### src/rtl/approx_mul_err_monitor.sv
// ---------------------------------------------------------------------------
// approx_mul_err_monitor
//
// On-chip result checker for signed approximate multipliers. Each accepted
// sample carries the operands and the approximate product under test. The
// monitor recomputes the exact signed product and accumulates run statistics:
// the number of samples, the number of erroneous samples, the saturating sum
// of |exact - approx| and the maximum |exact - approx|.
//
// Ports
//   clk, rst       clock (rising edge) and synchronous active-high reset
//   start          pulse: clear stats, latch num_samples, begin a run
//   num_samples    samples to accept in this run (sampled on start)
//   in_valid       sample valid (in_a, in_b, in_prod)
//   in_ready       monitor can accept a sample this cycle
//   in_a, in_b     signed operands, N bits
//   in_prod        signed approximate product, 2N bits
//   busy           run in progress (RUN or DRAIN)
//   done           statistics final, held until the next start or rst
//   sample_cnt     samples accumulated so far
//   err_cnt        samples whose in_prod differs from the exact product
//   sum_abs_err    sum of |exact - in_prod|, saturates at all-ones
//   max_abs_err    largest |exact - in_prod| seen this run
//   dbg_state_o    current FSM state (IDLE=0, RUN=1, DRAIN=2, DONE=3)
//
// Handshake: a sample is transferred on a rising edge where in_valid and
// in_ready are both 1 and start is 0. in_ready does not depend on in_valid.
// in_valid while in_ready is 0 is ignored; a transfer coinciding with start
// is discarded because start restarts the run.
// ---------------------------------------------------------------------------
module approx_mul_err_monitor #(
    parameter int N     = 32,
    parameter int CNT_W = 32,
    parameter int SUM_W = 96
) (
    input  logic               clk,
    input  logic               rst,
    input  logic               start,
    input  logic [CNT_W-1:0]   num_samples,
    input  logic               in_valid,
    output logic               in_ready,
    input  logic [N-1:0]       in_a,
    input  logic [N-1:0]       in_b,
    input  logic [2*N-1:0]     in_prod,
    output logic               busy,
    output logic               done,
    output logic [CNT_W-1:0]   sample_cnt,
    output logic [CNT_W-1:0]   err_cnt,
    output logic [SUM_W-1:0]   sum_abs_err,
    output logic [2*N-1:0]     max_abs_err,
    output logic [1:0]         dbg_state_o
);

    localparam int W2 = 2 * N;

    typedef enum logic [1:0] {
        ST_IDLE  = 2'd0,
        ST_RUN   = 2'd1,
        ST_DRAIN = 2'd2,
        ST_DONE  = 2'd3
    } state_t;

    state_t state_q, state_d;

    logic [CNT_W-1:0] num_q;
    logic [CNT_W-1:0] accepted_q;
    logic             run_open;
    logic             accept;

    // Pipeline registers
    logic             s1_v_q, s2_v_q, s3_v_q;
    logic [N-1:0]     a1_q, b1_q;
    logic [W2-1:0]    p1_q;
    logic [W2-1:0]    exact2_q, p2_q;
    logic [W2-1:0]    ad3_q;

    // Statistics
    logic [CNT_W-1:0] sample_cnt_q, err_cnt_q;
    logic [SUM_W-1:0] sum_q;
    logic [W2-1:0]    max_q;

    // Combinational datapath
    logic signed [W2-1:0] a_ext, b_ext;
    logic        [W2-1:0] exact_d;
    logic        [W2:0]   diff;
    logic        [W2:0]   neg_diff;
    logic        [W2-1:0] ad_d;
    logic        [SUM_W:0] sum_ext;
    logic        [SUM_W-1:0] sum_d;

    assign run_open = (state_q == ST_RUN) && (accepted_q < num_q);
    assign accept   = in_valid && run_open && !start;

    // ------------------------------------------------------------------
    // FSM
    // ------------------------------------------------------------------
    always_ff @(posedge clk) begin
        if (rst) begin
            state_q <= ST_IDLE;
        end else begin
            state_q <= state_d;
        end
    end

    always_comb begin
        state_d  = state_q;
        in_ready = 1'b0;
        busy     = 1'b0;
        done     = 1'b0;
        case (state_q)
            ST_IDLE: begin
            end
            ST_RUN: begin
                in_ready = run_open;
                busy     = 1'b1;
                if (accept && ((accepted_q + CNT_W'(1)) == num_q)) begin
                    state_d = ST_DRAIN;
                end
            end
            ST_DRAIN: begin
                busy = 1'b1;
                // S1/S2 empty means the last sample sits in S3 and folds into
                // the stats on this edge, so done lines up with the final update.
                if (!s1_v_q && !s2_v_q) begin
                    state_d = ST_DONE;
                end
            end
            ST_DONE: begin
                done = 1'b1;
            end
            default: begin
                state_d = ST_IDLE;
            end
        endcase
        if (start) begin
            state_d = (num_samples == '0) ? ST_DONE : ST_RUN;
        end
    end

    assign dbg_state_o = state_q;

    // ------------------------------------------------------------------
    // Datapath arithmetic
    // ------------------------------------------------------------------
    always_comb begin
        // Sign-extend first so the product is evaluated at full 2N width.
        a_ext    = {{N{a1_q[N-1]}}, a1_q};
        b_ext    = {{N{b1_q[N-1]}}, b1_q};
        exact_d  = a_ext * b_ext;
        // One extra bit keeps exact - prod from overflowing; |d| always fits
        // back into 2N bits, so the truncation below is lossless.
        diff     = {exact2_q[W2-1], exact2_q} - {p2_q[W2-1], p2_q};
        neg_diff = -diff;
        ad_d     = diff[W2] ? neg_diff[W2-1:0] : diff[W2-1:0];
        sum_ext  = {1'b0, sum_q} + {{(SUM_W + 1 - W2){1'b0}}, ad3_q};
        sum_d    = sum_ext[SUM_W] ? {SUM_W{1'b1}} : sum_ext[SUM_W-1:0];
    end

    // Data registers carry no reset; only the valid bits qualify them.
    always_ff @(posedge clk) begin
        if (accept) begin
            a1_q <= in_a;
            b1_q <= in_b;
            p1_q <= in_prod;
        end
        exact2_q <= exact_d;
        p2_q     <= p1_q;
        ad3_q    <= ad_d;
    end

    // ------------------------------------------------------------------
    // Control, valids and statistics
    // ------------------------------------------------------------------
    always_ff @(posedge clk) begin
        if (rst) begin
            num_q        <= '0;
            accepted_q   <= '0;
            s1_v_q       <= 1'b0;
            s2_v_q       <= 1'b0;
            s3_v_q       <= 1'b0;
            sample_cnt_q <= '0;
            err_cnt_q    <= '0;
            sum_q        <= '0;
            max_q        <= '0;
        end else if (start) begin
            num_q        <= num_samples;
            accepted_q   <= '0;
            s1_v_q       <= 1'b0;
            s2_v_q       <= 1'b0;
            s3_v_q       <= 1'b0;
            sample_cnt_q <= '0;
            err_cnt_q    <= '0;
            sum_q        <= '0;
            max_q        <= '0;
        end else begin
            s1_v_q <= accept;
            s2_v_q <= s1_v_q;
            s3_v_q <= s2_v_q;
            if (accept) begin
                accepted_q <= accepted_q + CNT_W'(1);
            end
            if (s3_v_q) begin
                sample_cnt_q <= sample_cnt_q + CNT_W'(1);
                if (ad3_q != '0) begin
                    err_cnt_q <= err_cnt_q + CNT_W'(1);
                end
                sum_q <= sum_d;
                if (ad3_q > max_q) begin
                    max_q <= ad3_q;
                end
            end
        end
    end

    assign sample_cnt  = sample_cnt_q;
    assign err_cnt     = err_cnt_q;
    assign sum_abs_err = sum_q;
    assign max_abs_err = max_q;

endmodule
### config.mk
export PLATFORM = ihp-sg13g2
export DESIGN_NAME = approx_mul_err_monitor
export DESIGN_NICKNAME = d
export VERILOG_FILES = /design/src/rtl/approx_mul_err_monitor.sv
export SDC_FILE = /design/constraint.sdc
export NUM_CORES = 2
export LEC_CHECK = 0
export ABC_AREA = 1
export ABC_CLOCK_PERIOD_IN_PS = 5300
export BUFFER_PORTS_ARGS = -buffer_cell sg13g2_buf_2
export CORE_MARGIN = 24
export CORE_UTILIZATION = 43
export CTS_CLUSTER_SIZE = 5
export DETAILED_ROUTE_END_ITERATION = 6
export PLACE_DENSITY = 0.55
export RECOVER_POWER = 50
export SYNTH_ARGS = -nofsm -noshare
export SYNTH_HDL_FRONTEND = slang
export SYNTH_SLANG_ARGS = --single-unit
### constraint.sdc
create_clock -name clk -period 5.3 [get_ports clk]
set_input_delay 1.06 -clock clk [delete_from_list [all_inputs] [get_ports clk]]
set_output_delay 1.06 -clock clk [all_outputs]
set_load 0.02 [all_outputs]
==> metrics.yaml <==
viasPerCell: 5.55
reg2reg_depth: 39
placed_cells: 12608
syn_to_final_growth_pct: 10.6
r2r_start: "b1_q[21]"
path_class: "flop to flop"
grt_first_pass_wirelength_um: 470000
final_cells: 12917
pin_count: 393
grt-ovfl-total: 0
synth_ff_type: "dfrbpq_1"
skew_ps: 41.8
cp-start-kind: "flop"
hold_viol_final: 0
clockBufferDepth: 4
fin_crit_sh: 0.960
finalSetupViolCount: 0
yosys-top-cells-area: "dfrbpq_1, xor2_1, xnor2_1"
highest_layer: "Metal5"
critPathMaxStageDelay_ps: 270
slew_headroom: 0.803
dr_wl_metal4_um: 8610
ant_nets: 0
synth_area_per_cell_um2: 11.9
synth_most_common_cell: "nand2_1"
tightestPinTransition_ps: 493
start_util: 0.433
antenna_found_initial: 15
cts_tree: "done"
grt_pass1_vias: 70510
seq_area_frac_synth: 0.218
wire_per_inst_um: 24.2
nWellTaps: 0
setup_tns_ps: 0
die_h_um: 614
nets: 13075
end_kind: "flop"
syn_area_mm2: 0.138
cts_hold_buf: 0
dpl.hpwl_um: 266000
root_buffer: "buf_16"
rows: 149
drt_iter0_markers: 3367
cts_buffers: 172
synth_cell_types: 42
clock_latency_ps: 450
fanout_violations: 1
gp_congestion: 0.543
synth_top_area_frac: 0.218
synth-seq-cells: 613
wl_metal3_um: 148000
coreArea_mm2: 0.319
wirelength_um: 312000
ys.warnings.count: 1
fmax_mhz: 197
slowest_stage: "dfrbpq_1"
wl_metal2_um: 155000
hp-start: "p1_q[24]"
path_max_fanout: 8
r2r-end: "exact2_q[60]"
cp.required_ps: 5610
clock_sinks: 613
status: "complete, but fails checks"
die_area_mm2: 0.377
final_layout_size_suffix_gt1_frac: 0.0743
synth_top_cell_by_area: "dfrbpq_1"
arrival_ps: 5400
hold_depth: 0
die_w_um: 614
grt_max_degree: 17
maxCapViolCount: 0
clk_pin_slew_ps: 20
min_path_type: "flop to flop"
drc: 0
fin_crit_ps: 5090
rrSetupSlack_ps: 210
first_pass_iters: 5
grt_usage: 0.103
vias: 71728
holdPathEnd: "p2_q[24]"
syn_inst: 11602
port_buffers: 392
rsz0062_at_grt: "yes"
synth_commonest_cells: "nand2_1, inv_1, xor2_1"
violations: "max-fanout violations"
slew_violations: 0
htree_levels: 5
## stage by stage
stage               instance area (µm²)  utilization  hold WS [ps]  worst slack (ps)
finish                           153000        0.479           182               211
global route                     153000        0.479          65.3              -255
CTS                              152000        0.476           155              19.0
detailed placement               144000        0.450           197              -378
global placement                 143000        0.450           194              -323
floorplan                        142000            -           193               833
## cell usage in the layout, fill, tap and decap left out, types with 253 or more instances in the layout
cell	synthesis	final
buf_1	204	731
xnor2_1	1064	1064
and2_1	329	328
inv_1	1261	1266
nand3_1	253	253
a21oi_1	918	907
nand2b_1	329	327
a21o_1	318	318
buf_2	174	290
xor2_1	1254	1254
tiehi	1	613
dfrbpq_1	613	597
o21ai_1	486	486
nor2_1	1130	1128
nand2_1	1984	1962
## routing by layer
metal,global-route usage,vias up
Metal1,-,38492
Metal2,0.232,31948
Metal3,0.183,1272
Metal4,0.00209,16
Metal5,0,-
## repair_timing
action,in CTS,in global routing
setup buffers,4,130
endpoints found under the setup margin,33,170
pin swaps,3,102
resized for setup,4,104
endpoints found under the hold margin,0,0
## logic make-up after synthesis
kind of cell,Yosys count,synth area share
compound gates,1834,0.132
xor+xnor,2318,0.244
buf+inv,1874,0.107
flops,613,0.218
mux,115,0.0151
other cells,1,0.0000526
simple gates,4847,0.285
## worst max-delay path by stage
stage	endpoint	start
5_1_grt	exact2_q[62]	b1_q[31]
3_3_place_gp	exact2_q[62]	b1_q[31]
2_1_floorplan	ad3_q[63]	exact2_q[1]
4_1_cts	sum_abs_err[39]	ad3_q[1]
6_report	exact2_q[60]	b1_q[21]
3_5_place_dp	exact2_q[62]	b1_q[31]
## registers in the layout (all words and copies together) (netlist names), 64 cells and up
signal and cells:
p2_q 64, ad3_q 64, max_abs_err 64, sum_abs_err 96
p1_q 64, exact2_q 64
## cell type report
cell class	count	area (µm²)
fill	20039	166000
multi-input combinational	9114	93300
sequential	613	30100
timing repair buffer	1101	9590
clock buffer	177	8030
inverter	1296	7120
tie	613	4450
clock inverter	2	10.9
antenna	1	5.44
## worst max-delay path: cells and delay by family (launching register included)
| kind | cells | cell delay, ps |
|---|---|---|
| simple gates | 15 | 930 |
| xor+xnor | 15 | 2520 |
| buf+inv | 7 | 950 |
| compound gates | 2 | 300 |
| flops | 1 | 270 |
Power is left out: the tool's default activity adds up to more than one toggle a clock period on the data nets, which glitch-free logic cannot reach.
